**config.mk**
```make
export PLATFORM = asap7
export DESIGN_NAME = debug_unit_param
export DESIGN_NICKNAME = d
export VERILOG_FILES = /design/src/rtl/debug_unit_param.sv
export SDC_FILE = /design/constraint.sdc
export NUM_CORES = 1
export LEC_CHECK = 0
export BUFFER_PORTS_ARGS = -buffer_cell BUFx2_ASAP7_75t_R
export CELL_PAD_IN_SITES_DETAIL_PLACEMENT = 1
export CELL_PAD_IN_SITES_GLOBAL_PLACEMENT = 1
export CORE_MARGIN = 1
export CORE_UTILIZATION = 40
export CORNER = BC
export CTS_CLUSTER_DIAMETER = 10
export CTS_CLUSTER_SIZE = 24
export DETAILED_ROUTE_END_ITERATION = 10
export PLACE_DENSITY_LB_ADDON = 0.1
export SETUP_SLACK_MARGIN = 2.0
export SLEW_MARGIN = 30
export SYNTH_ARGS = -nofsm -noshare
export SYNTH_HDL_FRONTEND = slang
export SYNTH_SLANG_ARGS = --single-unit
```
**constraint.sdc**
```tcl
# times in ps, capacitances in fF
create_clock -name clk -period 200 [get_ports clk]
set_input_delay 40 -clock clk [delete_from_list [all_inputs] [get_ports clk]]
set_output_delay 40 -clock clk [all_outputs]
set_load 2 [all_outputs]
```
**src/rtl/debug_unit_param.sv**
```systemverilog
// debug_unit_param: UART-side debug controller for the MIPS core.
// Loads instruction RAM from host bytes, runs the core freely or one step
// at a time, and streams DUMP_WORDS debug words back to the host.
module debug_unit_param #(
    parameter int                DATA_W     = 32,
    parameter int                ADDR_W     = 11,
    parameter int                DUMP_WORDS = 4,
    parameter logic [DATA_W-1:0] HALT_WORD  = {DATA_W{1'b1}},
    localparam int               SEL_W      = (DUMP_WORDS > 1) ? $clog2(DUMP_WORDS) : 1
) (
    input  logic              clk,
    input  logic              reset,
    input  logic              rx_done_tick,
    input  logic [7:0]        rx_data_in,
    input  logic              tx_done_tick,
    output logic              tx_start,
    output logic [7:0]        data_out,
    input  logic              halt,
    input  logic [DATA_W-1:0] dump_data,
    output logic [SEL_W-1:0]  dump_sel,
    output logic [ADDR_W-1:0] addr_mem_inst,
    output logic [DATA_W-1:0] ins_to_mem,
    output logic              wr_ram_inst,
    output logic              ctrl_clk_mips,
    output logic              debug,
    output logic              load_done
);

    localparam int BYTES  = DATA_W / 8;
    localparam int BCNT_W = (BYTES > 1) ? $clog2(BYTES) : 1;

    localparam logic [BCNT_W-1:0] LAST_BYTE = BCNT_W'(BYTES - 1);
    localparam logic [SEL_W-1:0]  LAST_SEL  = SEL_W'(DUMP_WORDS - 1);

    localparam logic [7:0] CMD_LOAD = 8'h01;
    localparam logic [7:0] CMD_RUN  = 8'h02;
    localparam logic [7:0] CMD_STEP = 8'h03;
    localparam logic [7:0] CMD_NEXT = 8'h04;
    localparam logic [7:0] CMD_EXIT = 8'h05;

    localparam logic [3:0] S_IDLE       = 4'd0;
    localparam logic [3:0] S_LOAD       = 4'd1;
    localparam logic [3:0] S_WRITE      = 4'd2;
    localparam logic [3:0] S_RUN        = 4'd3;
    localparam logic [3:0] S_STEP_WAIT  = 4'd4;
    localparam logic [3:0] S_STEP_EXEC  = 4'd5;
    localparam logic [3:0] S_DUMP_SEL   = 4'd6;
    localparam logic [3:0] S_DUMP_LATCH = 4'd7;
    localparam logic [3:0] S_DUMP_TX    = 4'd8;
    localparam logic [3:0] S_DUMP_WAIT  = 4'd9;

    logic [3:0]        r_state;
    logic              r_rx_d;
    logic              r_rx_dd;
    logic [7:0]        r_rx_data;
    logic              r_tx_d;
    logic              r_tx_dd;
    logic [BCNT_W-1:0] r_byte;
    logic [DATA_W-1:0] r_word;
    logic [ADDR_W-1:0] r_addr;
    logic [DATA_W-1:0] r_dump_word;
    logic [SEL_W-1:0]  r_dump_sel;
    logic [7:0]        r_data_out;
    logic              r_tx_start;
    logic              r_from_run;

    logic w_rx_evt;
    logic w_tx_evt;
    logic w_load_end;

    // A tick counts once, on the rising edge of its registered copy.
    assign w_rx_evt   = r_rx_d & ~r_rx_dd;
    assign w_tx_evt   = r_tx_d & ~r_tx_dd;
    // A load ends on the halt word or when the last RAM address was written.
    assign w_load_end = (r_word == HALT_WORD) || (&r_addr);

    // Main control FSM with tick edge detection and datapath registers.
    always_ff @(posedge clk) begin
        if (!reset) begin
            r_state     <= S_IDLE;
            r_rx_d      <= 1'b0;
            r_rx_dd     <= 1'b0;
            r_rx_data   <= 8'h00;
            r_tx_d      <= 1'b0;
            r_tx_dd     <= 1'b0;
            r_byte      <= '0;
            r_word      <= '0;
            r_addr      <= '0;
            r_dump_word <= '0;
            r_dump_sel  <= '0;
            r_data_out  <= 8'h00;
            r_tx_start  <= 1'b0;
            r_from_run  <= 1'b0;
        end else begin
            r_rx_d     <= rx_done_tick;
            r_rx_dd    <= r_rx_d;
            r_rx_data  <= rx_data_in;
            r_tx_d     <= tx_done_tick;
            r_tx_dd    <= r_tx_d;
            r_tx_start <= 1'b0;
            case (r_state)
                S_IDLE: begin
                    if (w_rx_evt) begin
                        case (r_rx_data)
                            CMD_LOAD: begin
                                r_byte  <= '0;
                                r_state <= S_LOAD;
                            end
                            CMD_RUN:  r_state <= S_RUN;
                            CMD_STEP: r_state <= S_STEP_WAIT;
                            default:  r_state <= S_IDLE;
                        endcase
                    end
                end
                S_LOAD: begin
                    if (w_rx_evt) begin
                        r_word[{r_byte, 3'b000} +: 8] <= r_rx_data;
                        if (r_byte == LAST_BYTE) begin
                            r_byte  <= '0;
                            r_state <= S_WRITE;
                        end else begin
                            r_byte <= r_byte + 1'b1;
                        end
                    end
                end
                S_WRITE: begin
                    if (w_load_end) begin
                        r_addr  <= '0;
                        r_state <= S_IDLE;
                    end else begin
                        r_addr  <= r_addr + 1'b1;
                        r_state <= S_LOAD;
                    end
                end
                S_RUN: begin
                    if (halt) begin
                        r_from_run <= 1'b1;
                        r_dump_sel <= '0;
                        r_state    <= S_DUMP_SEL;
                    end
                end
                S_STEP_WAIT: begin
                    if (w_rx_evt) begin
                        if (r_rx_data == CMD_NEXT) begin
                            r_state <= S_STEP_EXEC;
                        end else if (r_rx_data == CMD_EXIT) begin
                            r_state <= S_IDLE;
                        end else begin
                            r_state <= S_STEP_WAIT;
                        end
                    end
                end
                S_STEP_EXEC: begin
                    r_from_run <= 1'b0;
                    r_dump_sel <= '0;
                    r_state    <= S_DUMP_SEL;
                end
                S_DUMP_SEL: begin
                    // dump_sel is stable this cycle; dump_data is valid next.
                    r_state <= S_DUMP_LATCH;
                end
                S_DUMP_LATCH: begin
                    r_dump_word <= dump_data;
                    r_byte      <= '0;
                    r_state     <= S_DUMP_TX;
                end
                S_DUMP_TX: begin
                    r_data_out <= r_dump_word[{r_byte, 3'b000} +: 8];
                    r_tx_start <= 1'b1;
                    r_state    <= S_DUMP_WAIT;
                end
                S_DUMP_WAIT: begin
                    if (w_tx_evt) begin
                        if (r_byte == LAST_BYTE) begin
                            r_byte <= '0;
                            if (r_dump_sel == LAST_SEL) begin
                                r_dump_sel <= '0;
                                r_state    <= (r_from_run || halt) ? S_IDLE : S_STEP_WAIT;
                            end else begin
                                r_dump_sel <= r_dump_sel + 1'b1;
                                r_state    <= S_DUMP_SEL;
                            end
                        end else begin
                            r_byte  <= r_byte + 1'b1;
                            r_state <= S_DUMP_TX;
                        end
                    end
                end
                default: r_state <= S_IDLE;
            endcase
        end
    end

    // The core clock enable drops in the same cycle halt rises.
    assign ctrl_clk_mips = ((r_state == S_RUN) && !halt) || (r_state == S_STEP_EXEC);
    assign debug         = (r_state != S_RUN);
    assign wr_ram_inst   = (r_state == S_WRITE);
    assign load_done     = (r_state == S_WRITE) && w_load_end;
    assign ins_to_mem    = r_word;
    assign addr_mem_inst = r_addr;
    assign tx_start      = r_tx_start;
    assign data_out      = r_data_out;
    assign dump_sel      = r_dump_sel;

endmodule
```
# Yosys cells after proc, flatten, opt, wreduce, memory -nomap -nowiden
# Index checks and enable logic that the tools add are counted.
# totals
ff_bits	105
in_bits	45
# classes
n_addsub	4
n_eq_ne	26
bitwise	4
mux	30
shift	3
n_reduce_logical	16
# ops
op	n
4-bit case mux with 10 select lines	1
32-bit bitwise mux	1
32-bit equality test (second input constant)	1
8-bit by 7-bit variable shift with 32-bit output (first input constant)	1
32-bit by 6-bit indexed part select with 8-bit output	1
8-bit by 7-bit indexed part select with 32-bit output	1
4-bit two-way mux	7
2-bit two-way mux	9
4-bit by 3-bit equality test with 1-bit output (second input constant)	4
8-bit by 2-bit equality test with 1-bit output (second input constant)	2
8-bit by 3-bit equality test with 1-bit output (second input constant)	2
2-bit inequality test (second input constant)	7
3-bit two-way mux	4
11-bit by 1-bit adder with 11-bit output (second input constant)	1
11-bit two-way mux	1
11-bit AND reduction	1
3-bit case mux with 3 select lines	1
4-bit by 2-bit equality test with 1-bit output (second input constant)	2
4-bit equality test (second input constant)	2
8-bit by 1-bit equality test with 1-bit output (second input constant)	1
2-bit case mux with 4 select lines	1
5-bit negator with 7-bit output	1
2-bit case mux with 3 select lines	1
6-bit AND reduction	1
other kinds (19)	29

# Logic depth before layout (Yosys ltp)
# Gate-level depths: netlist (run 1).
# depth
ltp_word	6
depth_mapped	9

# Least setup slack after synthesis (run 1)
# OpenSTA, ideal clock, no wires.
# synth_timing
path_type	reg-to-reg
start	register r_state[3]
end	register r_state[0]
required_ps	189.9
path_slack_ps	-4.8
period_less_slack_ps	204.8
path_buffers	1
t_arrival_ps	194.7
setup_ps	10.1
stages_incl_launch_ff	8
cell_sequence	DFFHQNx1 INVx1 AND4x2 AO21x1 AO221x1 BUFx6f OR4x1 OA211x2
# synth_via
elab_chain_cells	3
# synth_lines
element	line	rtl
from (decl)	52	logic [3:0] r_state;
from (signal assigned)	178	r_state <= (r_from_run || halt) ? S_IDLE : S_STEP_WAIT;
4-bit by 1-bit equality test with 1-bit output, or another cell as far along	101	case (r_state)
2-bit inequality test (no source line)	--	
6-bit AND reduction (no source line)	--	
# Several ways; a longest one is shown, not always the timed one.
# A chain may end at the register's enable or synchronous reset.

# Final worst setup path (run 1)
# layout_timing
start	register r_word[21], in the netlist ins_to_mem[21]
end	output load_done
# layout_via
elab_chain_cells	3
# layout_lines
element	line	rtl
from (decl)	59	logic [DATA_W-1:0] r_word;
from (signal, indexed assignment)	117	r_word[{r_byte, 3'b000} +: 8] <= r_rx_data;
32-bit equality test	75	assign w_load_end = (r_word == HALT_WORD) || (&r_addr);
1-bit logical OR	75	
1-bit logical AND	198	assign load_done = (r_state == S_WRITE) && w_load_end;
to (decl)	26	output logic load_done
# No other way between the ends.

==> metrics.cfg, run 1 <==
[outcome]
status = finished with violations
violations = negative setup slack

[detailed_routing]
wl_per_cell_um = 2.04
wl_m4_um = 104
routedLengthm2_um = 686
dr_wl_m3_um = 823
first_pass_iters = 4
top_layer_used = M5
route.detailed.drc = 0
vias_per_cell = 6.51
drt_iter0_markers = 119
drt_wl_total_um = 1680
postRouteAntennaNets = 0
vias = 5336

[layout]
drive_gt1_share_pct = 56.9
layout.cells.non_filler = 820
utilization_pct = 53.6
antenna_cells = 0
final_nets = 764
final_area_um2 = 91.5
fill_cells = 1204
synthToLayoutAreaGrowth_pct = 30.3

[sta]
setup_tns_ps = -282
post-route-period-util_pct = 133
whs_ps = 7.06
rsz0062_at_grt = true
max_freq_mhz = 3760
setup_ws_ps = -65.9
period_minus_slack_ps = 266
worst_slew_pin_slew_ps = 86.8
hold_violations = 0
slew_headroom_pct = 72.9
fin_worst_skew_ps = 3.63
setup_violations = 24
drv_slew = 0

[hold_path]
hold_depth = 2
hp-class = in -> reg
hp-start = dump_data[6]
min_delay_worst_endpoint = r_dump_word[6]$_SDFFE_PN0P_

[worst_setup_path]
rr_worst_depth = 8
cp_max_fo = 2
r2r_slack_ps = -21
cp_data_arrival_time_ps = 226
r2r-end = addr_mem_inst[9]$_SDFFE_PN0P_
path_class = reg -> out
cp.required_ps = 160
reg2reg_from = ins_to_mem[21]$_SDFFE_PN0P_
critPathCaptureType = output pin
cp-start-kind = register

[synth]
syn_area_per_cell_um2 = 0.129
post_synth_xor_area_fraction_pct = 1.14
synth-simple-area-share_pct = 25.0
synth_area_leader_cell = DFFHQNx1
synth_comb_area_leader = simple AND/OR/NAND/NOR gates
synth-seq-cells = 105
ys.flop_type = DFFHQNx1
ys_types = 37
yosysWarnings = 1
seq_area_frac_synth_pct = 43.6
synthAdderAreaFrac_pct = 0
postSynthCellCount = 543
synth_area_um2 = 70.2
synthTopCellsByArea = DFFHQNx1 44%, OA211x2 16%, NAND2x1 11%
async_reset_ff_share_pct = 0
yosysTopAreaCellShare_pct = 43.6
synth_compound_area_share_pct = 20.2
synth_commonest_cells = 105 x DFFHQNx1, 95 x OA211x2, 86 x NAND2x1, 82 x INVx1, 22 x BUFx2
yosysMostFrequentCell = DFFHQNx1
syn-num-nets = 588

[floorplan]
die_h_um = 15.2
coreArea_um2 = 171
pin_count = 103
std_cell_rows = 48
fp.dieW_um = 15.2
die_area_um2 = 233
start_util_pct = 41.1

[cts]
cts_sinks = 105
cts-root-buf = BUFx4
clkLatencyLatePin_ps = 50
cts_made_buffers = 9
cts_tree = built
htreeDepth = 3
cts.clk_slew.worst_paths_ps = 23
clock_path_buffers = 2

[power]
p_leak_nw = 71.3
finalPower_mw = 1.91
power_per_cell_area_mw_per_mm2 = 20900
irDropWorstVdd_v = 0.00635

[placed_design]
pre_cts_ws_ps = -21.8
place.gp.congestion = 0.561
dp_hpwl_um = 1220
numPortBuffers = 102
placedCellCount = 764
dpl_cell_area_um2 = 83.0

[grt]
grt.total_usage_pct = 8.66
overflow = 0
grt_max_degree = 47
grt_pass1_wl_um = 2560
first_global_vias = 5358

[run]
cap_violations = 0

-- how the worst max path moves through the flow --
stage | cells past startpoint | startpoint | slack [ps] | to
floorplan | 8 | r_state[2]$_SDFFE_PN0P_ | -1 | addr_mem_inst[7]$_SDFFE_PN0P_
global placement | 6 | ins_to_mem[26]$_SDFFE_PN0P_ | -18 | load_done
detailed placement | 6 | ins_to_mem[21]$_SDFFE_PN0P_ | -22 | load_done
CTS | 6 | ins_to_mem[26]$_SDFFE_PN0P_ | -69 | load_done
global route | 6 | ins_to_mem[21]$_SDFFE_PN0P_ | -74 | load_done
finish | 6 | ins_to_mem[21]$_SDFFE_PN0P_ | -66 | load_done
-- power breakdown --
group / internal, mW / total [mW] / switching [mW]
clock: 0.209 / 0.480 / 0.271
combinational: 0.301 / 0.549 / 0.248
sequential: 0.852 / 0.885 / 0.0335
total: 1.36 / 1.91 / 0.552
-- layout by cell type, fill, tap and decap left out, types with 12 or more instances in the layout --
master	synthesis	routed
BUFx6f	4	24
DFFHQNx1	105	104
NAND2x2	1	22
INVx1	82	80
BUFx3	9	63
AND2x2	19	15
OR3x1	13	12
OR2x2	19	17
NAND2x1	86	65
OA211x2	95	95
BUFx2	22	111
-- routing by layer --
metal / up-vias / track usage [%]
M1: 2179 / -
M2: 2867 / 19.0
M3: 216 / 17.8
M4: 74 / 2.70
M5: 0 / 2.57
M6: 0 / 0
M7: - / 0
-- area by class of cell --
cell class / count / area, um2 / share of cell area [%]
tap: 96 / 2.80 / 3.06
clock inverter: 3 / 0.248 / 0.271
timing repair buffer: 201 / 18.0 / 19.7
multi-input combinational: 319 / 34.4 / 37.6
clock buffer: 13 / 1.62 / 1.77
inverter: 83 / 3.76 / 4.11
sequential: 105 / 30.6 / 33.5
-- worst max-delay path, stage by stage (launching register included) --
cell and delay [ps]:
DFFHQNx1 41, OR4x2 32, OR5x1 29, OR4x1 31, OA21x2 18, NOR2x1 9, BUFx3 14
-- cell families (layout without fill, tap and decap cells) --
group	count (synthesis)	count (layout)
AO/OA/AOI/OAI	123	124
XOR/XNOR	5	5
buffers and inverters	120	300
AND/OR/NAND/NOR	190	190
flip-flops	105	105
-- registers in the layout, summed over array words and instances, names as in the netlist --
signal         cells
addr_mem_inst     11
data_out           8
dump_sel           2
ins_to_mem        32
r_byte             2
r_dump_word       32
r_from_run         1
r_rx_d             1
r_rx_data          8
r_rx_dd            1
r_state            4
r_tx_d             1
r_tx_dd            1
tx_start           1
-- timing repair --
| item | CTS | global route |
|---|---|---|
| setup buffers | 12 | 11 |
| hold endpoints to repair | 10 | 0 |
| setup endpoints to repair | 15 | 83 |
| cloned | 1 | 6 |
| resized for setup | 25 | 46 |
| hold buffers | 10 | 0 |
| pin swaps | 13 | 15 |
(Power assumes the default switching activity.)
==> run 2: changes to the inputs <==
--- a/config.mk
+++ b/config.mk
@@ -9,12 +9,12 @@
 export CELL_PAD_IN_SITES_DETAIL_PLACEMENT = 1
 export CELL_PAD_IN_SITES_GLOBAL_PLACEMENT = 1
 export CORE_MARGIN = 1
-export CORE_UTILIZATION = 40
+export CORE_UTILIZATION = 38
 export CORNER = BC
 export CTS_CLUSTER_DIAMETER = 10
 export CTS_CLUSTER_SIZE = 24
 export DETAILED_ROUTE_END_ITERATION = 10
-export PLACE_DENSITY_LB_ADDON = 0.1
+export PLACE_DENSITY_LB_ADDON = 0.05
 export SETUP_SLACK_MARGIN = 2.0
 export SLEW_MARGIN = 30
 export SYNTH_ARGS = -nofsm -noshare
==> run 2 against run 1 <==
  * The run still ends with negative setup slack unresolved
  * Count of clock-buffer cells in the layout grew 2
  * Sequential share of layout area grew 0.096 points
  * Non-clock buffer count grew 3
  * Highest routed layer unchanged
  * Via count grew 2.3%
  * Critical endpoint unchanged
  * Design area shrank 0.19%
  * Total power grew 7.3%
  * Combinational power grew 0.9%
  * Wire length grew 4.8%
  * Register-to-register slack lost 2 ps
==> metrics.cfg, run 2 (same netlist as run 1, synthesis figures left out) <==
[floorplan]
coreArea_um2 = 183  ; +7.2%
pin_count = 103  ; unchanged
die_h_um = 15.6  ; +2.3%
fp.dieW_um = 15.6  ; +2.3%
std_cell_rows = 50  ; +4.2%
die_area_um2 = 243  ; +4.6%
start_util_pct = 38.4  ; -2.7 points

[sta]
post-route-period-util_pct = 134  ; +0.54 points
fin_worst_skew_ps = 3.65  ; +0.0234 ps
setup_violations = 47  ; +96%
max_freq_mhz = 3750  ; -0.40%
rsz0062_at_grt = true
setup_ws_ps = -67.0  ; -1.08 ps
period_minus_slack_ps = 267  ; +1.08 ps
slew_headroom_pct = 78.3  ; +5.5 points
worst_slew_pin_slew_ps = 69.3  ; -17.4 ps
drv_slew = 0  ; unchanged
hold_violations = 0  ; unchanged

[worst_setup_path]
r2r_slack_ps = -22  ; -2 ps
critPathSlowestCell = DFFHQNx1
path_class = reg -> out
critPathMaxStageDelay_ps = 41  ; about the same
path_cells = OR4x2 > OR5x1 > OR4x1 > OA21x2 > NOR2x1 > BUFx3
reg2reg_from = ins_to_mem[21]$_SDFFE_PN0P_
rr_worst_depth = 8  ; unchanged
r2r-end = addr_mem_inst[9]$_SDFFE_PN0P_
cp_max_fo = 2  ; unchanged
critical_path.top_delay_family = simple AND/OR/NAND/NOR gates
critPathCaptureType = output pin
cp-start-kind = register
critPathBufInv = 1  ; unchanged
cp_data_arrival_time_ps = 227  ; about the same
cp.required_ps = 160  ; about the same

[cts]
cts_made_buffers = 9  ; unchanged
cts_sinks = 105  ; unchanged
htreeDepth = 3  ; unchanged
cts_tree = built
clock_path_buffers = 2  ; unchanged
cts-root-buf = BUFx4
cts.clk_slew.worst_paths_ps = 23  ; about the same
clkLatencyLatePin_ps = 50  ; about the same

[power]
finalPower_mw = 2.05  ; +7.3%
power_per_cell_area_mw_per_mm2 = 22500  ; +7.6%
p_leak_nw = 70.6  ; -1.0%
irDropWorstVdd_v = 0.00624  ; -1.7%

[layout]
final_cell_mix = 111 x BUFx2, 102 x DFFHQNx1, 95 x OA211x2
final_common_cell = BUFx2
synthToLayoutAreaGrowth_pct = 30.0
final_nets = 769  ; +0.65%
utilization_pct = 49.9  ; -3.7 points
antenna_cells = 0  ; unchanged
layout.cells.non_filler = 829  ; +1.1%
drive_gt1_share_pct = 54.9  ; -2.0 points

[detailed_routing]
first_pass_iters = 4  ; unchanged
vias_per_cell = 6.59  ; +1.2%
drt_iter0_markers = 182  ; +53%
postRouteAntennaNets = 0  ; unchanged
route.detailed.drc = 0  ; unchanged
drt_wl_total_um = 1760  ; +4.8%
vias = 5461  ; +2.3%
wl_per_cell_um = 2.12  ; +3.6%

[placed_design]
place.gp.congestion = 0.568  ; +1.2%
placedCellCount = 773  ; +1.2%
numPortBuffers = 102  ; unchanged
dp_hpwl_um = 1260  ; +3.1%

[outcome]
violations = negative setup slack
status = finished with violations

[grt]
grt_max_degree = 31  ; -34%
grt_pass1_wl_um = 2630  ; +2.5%
first_global_vias = 5382  ; +0.45%
grt.total_usage_pct = 8.39  ; -0.27 points
overflow = 0  ; unchanged

[hold_path]
min_delay_worst_endpoint = r_dump_word[18]$_SDFFE_PN0P_
hp-class = in -> reg
hold_depth = 2  ; unchanged
hp-start = dump_data[18]

[run]
cap_violations = 0  ; unchanged

==> run 2: cell count changes in the layout (fill, tap and decap cells not counted), sizes merged <==
cell	previous run	this run
BUF	214	219
INV	86	84
OR2	19	20
OR4	11	12
==> run 2: worst register-to-register path, delay by kind of cell (launching register included) <==
kind | cells | stage delay, ps
AO/OA/AOI/OAI | 2 | 42
buffers and inverters | 2 | 26
flip-flops | 1 | 41
AND/OR/NAND/NOR | 4 | 113
==> run 2: how the worst max path moves through the flow <==
stage	from	end	slack (ps)	depth (start not counted)
3_3_place_gp	ins_to_mem[18]$_SDFFE_PN0P_	load_done	-17	6
6_report	ins_to_mem[21]$_SDFFE_PN0P_	load_done	-67	6
3_5_place_dp	ins_to_mem[21]$_SDFFE_PN0P_	load_done	-21	6
4_1_cts	ins_to_mem[11]$_SDFFE_PN0P_	load_done	-69	6
2_1_floorplan	r_state[2]$_SDFFE_PN0P_	addr_mem_inst[7]$_SDFFE_PN0P_	-1	8
5_1_grt	ins_to_mem[21]$_SDFFE_PN0P_	load_done	-76	6
==> run 2: layout make-up <==
type,count,area [um2]
Sequential cell,105,30.7
Clock inverter,1,0.0729
Clock buffer,15,2.49
Fill cell,1272,91.7
Multi-Input combinational cell,321,33.6
Inverter,83,3.75
Timing Repair Buffer,204,17.8
Tap cell,100,2.92
==> run 2: metrics by stage <==
stage	TNS, ps	hold slack, ps	setup slack [ps]	cell area [um2]
floorplan	-1.01	37.3	-1.01	70.4
global placement	-84.1	39.5	-17.1	83.5
detailed placement	-119	40.0	-20.9	83.5
CTS	-184	5.99	-68.8	89.0
global route	-645	4.16	-75.8	91.3
finish	-392	7.35	-67.0	91.3
==> run 2: where the power goes <==
group	internal (mW)	leakage [nW]	switching, mW
clock network	0.334	2.28	0.276
logic	0.306	50.9	0.249
registers	0.853	17.4	0.0372
==> run 2: repair_timing <==
item                                    4_1_cts  5_1_grt
setup buffers                                16        7
endpoints found under the hold margin        10        0
gates cloned                                  1        6
endpoints found under the setup margin       15       81
pin swaps                                    16       13
resized for setup                            23       24
hold buffers                                 10        0
==> run 2: layer usage <==
metal	wire length (um)	global-route usage, %
M2	749	19.7
M3	814	16.1
M4	120	2.45
M5	72	2.83
M6	0	0
M7	0	0
==> run 3: changes to the inputs <==
==> constraint.sdc (replaced) <==
# times in ps, capacitances in fF
create_clock -name clk -period 200 [get_ports clk]
set_input_delay 30 -clock clk [delete_from_list [all_inputs] [get_ports clk]]
set_output_delay 30 -clock clk [all_outputs]
set_load 2 [all_outputs]
==> run 3 against run 2 <==
  * The flow still finishes with violations (negative setup slack)
  * Sequential power barely moved
  * Critical endpoint unchanged
  * Highest routed layer unchanged
  * First-iteration DRC count fell by 47%
  * Sequential share of layout area fell by 1.3 points
  * Global-route usage rose by 0.18 points
  * Setup slack improved by 11 ps
  * Hold slack got worse by 4.4 ps
==> metrics.cfg, run 3 (same netlist as run 1, synthesis figures left out) <==
[sta]
setup_ws_ps = -56.0  ; +11.1 ps
worst_slew_pin_slew_ps = 55.1  ; -14.2 ps
hold_violations = 0  ; unchanged
period_minus_slack_ps = 256  ; -11.1 ps
setup_violations = 68  ; +45%
post-route-period-util_pct = 128  ; -5.5 points
drv_slew = 0  ; unchanged
fin_worst_skew_ps = 3.87  ; +0.224 ps
max_freq_mhz = 3910  ; +4.3%
slew_headroom_pct = 82.8  ; +4.4 points
setup_tns_ps = -572  ; -180 ps
rsz0062_at_grt = true

[run]
cap_violations = 0  ; unchanged

[hold_path]
hp-class = in -> reg

[layout]
antenna_cells = 0  ; unchanged
fill_cells = 1301  ; +2.3%
final_cell_mix = 148 x BUFx2, 102 x DFFHQNx1, 95 x OA211x2
drive_gt1_share_pct = 58.5  ; +3.7 points
final_common_cell = BUFx2
synthToLayoutAreaGrowth_pct = 35.4
final_nets = 807  ; +4.9%

[floorplan]
die_h_um = 15.6  ; unchanged
coreArea_um2 = 183  ; unchanged
die_area_um2 = 243  ; unchanged
fp.dieW_um = 15.6  ; unchanged
start_util_pct = 38.4  ; unchanged
std_cell_rows = 50  ; unchanged
pin_count = 103  ; unchanged

[power]
p_leak_nw = 74.7  ; +5.8%
irDropWorstVdd_v = 0.00518  ; -17%
power_per_cell_area_mw_per_mm2 = 20600  ; -8.3%
finalPower_mw = 1.96  ; -4.4%

[detailed_routing]
vias_per_cell = 6.69  ; +1.6%
route.detailed.drc = 0  ; unchanged
routedLengthm2_um = 782  ; +4.4%
dr_wl_m3_um = 893  ; +9.7%
postRouteAntennaNets = 0  ; unchanged
drt_wl_total_um = 1860  ; +6.0%
drt_iter0_markers = 97  ; -47%
first_pass_iters = 3  ; -1
wl_per_cell_um = 2.15  ; +1.3%
wl_m4_um = 112  ; -6.7%
vias = 5801  ; +6.2%

[cts]
cts.clk_slew.worst_paths_ps = 23  ; about the same
clock_path_buffers = 2  ; unchanged
cts-root-buf = BUFx4
cts_sinks = 105  ; unchanged
cts_made_buffers = 9  ; unchanged
cts_tree = built
clkLatencyLatePin_ps = 50  ; about the same
htreeDepth = 3  ; unchanged

[worst_setup_path]
reg2reg_from = ins_to_mem[18]$_SDFFE_PN0P_
cp-startpoint = ins_to_mem[18]$_SDFFE_PN0P_
r2r_slack_ps = -11  ; +11 ps
critPathCaptureType = output pin
cp.required_ps = 170  ; +10 ps
r2r-end = addr_mem_inst[10]$_SDFFE_PN0P_
path_class = reg -> out
path_cells = OR4x2 > OR5x1 > OR4x1 > OA21x2 > NOR2x1 > BUFx3
cp-start-kind = register
critPathMaxStageDelay_ps = 42  ; about the same
rr_worst_depth = 7  ; -1
worstSetupEndpoint = load_done
critPathSlowestCell = DFFHQNx1
cp_data_arrival_time_ps = 226  ; about the same
cp_max_fo = 2  ; unchanged

[outcome]
status = finished with violations
violations = negative setup slack

[grt]
grt_max_degree = 57  ; +84%
grt_pass1_wl_um = 2700  ; +2.9%
first_global_vias = 5571  ; +3.5%
grt.total_usage_pct = 8.57  ; +0.18 points
overflow = 0  ; unchanged

[placed_design]
numPortBuffers = 102  ; unchanged
place.gp.congestion = 0.569  ; about the same
dp_hpwl_um = 1250  ; -1.3%

[run 3: cell types whose count changed in the layout (fill, tap and decap cells not counted), sizes merged]
cell	delta
BUF	+33
CKINVDC	+1
INV	+4
[run 3: worst max-delay path: cells and delay by family (launching register included)]
kind / cells / cell delay, ps
simple gates: 4 / 100
buf+inv: 1 / 14
compound gates: 1 / 19
flops: 1 / 42
[run 3: per-layer routing]
metal | vias to the layer above | part of all wire (%) | global-route usage (%)
M7 | - | 0 | 0
M2 | 3178 | 42 | 20.0
M4 | 79 | 6.0 | 1.98
M1 | 2270 | - | -
M5 | 0 | 3.9 | 3.01
M6 | 0 | 0 | 0
M3 | 274 | 48 | 16.9
[run 3: metrics by stage]
stage	cell area (um2)	setup slack, ps	hold WS [ps]	cells	util, %
final	95.1	-56.0	2.92	867	52.0
after global routing	95.1	-64.0	0.418	867	52.0
after CTS	89.4	-57.6	0.796	838	48.9
after detailed placement	82.1	-12.4	39.5	756	44.9
after global placement	82.1	-8.35	39.5	756	44.9
after floorplan	70.4	-1.01	32.2	543	-
[run 3: cell type report]
| cell class | count | area, um2 | area share (%) |
|---|---|---|---|
| multi-input cells | 321 | 34.3 | 36.0 |
| flip-flops and latches | 105 | 30.7 | 32.2 |
| repair buffers | 242 | 21.7 | 22.8 |
| inverters | 83 | 3.73 | 3.93 |
| well taps | 100 | 2.92 | 3.07 |
| clock buffers | 10 | 1.15 | 1.21 |
| clock inverters | 6 | 0.685 | 0.721 |
[run 3: what timing repair did]
| item | in CTS | in global routing |
|---|---|---|
| hold buffers | 49 | 0 |
| hold endpoints to repair | 42 | 0 |
| pin swaps | 13 | 32 |
| gates resized for setup | 13 | 65 |
| setup buffers | 17 | 18 |
| gates cloned | 1 | 12 |
| setup endpoints to repair | 14 | 83 |
[run 3: how the worst min path moves through the flow]
stage                     depth (start not counted)               startpoint  slack (ps)                      end
after floorplan                                   1             rx_done_tick          32        r_rx_d$_SDFF_PN0_
after global placement                            1  r_from_run$_SDFFE_PN0P_          40  r_from_run$_SDFFE_PN0P_
after detailed placement                          1  r_from_run$_SDFFE_PN0P_          40  r_from_run$_SDFFE_PN0P_
after CTS                                         3            rx_data_in[1]         0.8  r_rx_data[1]$_SDFF_PN0_
after global routing                              3            rx_data_in[1]         0.4  r_rx_data[1]$_SDFF_PN0_
final                                             3            rx_data_in[2]           3  r_rx_data[2]$_SDFF_PN0_
[run 3: report_power, final]
group	internal, mW	switching (mW)	leakage, nW
clock	0.161	0.279	1.25
sequential	0.853	0.0355	17.4
combinational	0.363	0.271	56.1
total	1.38	0.586	74.7
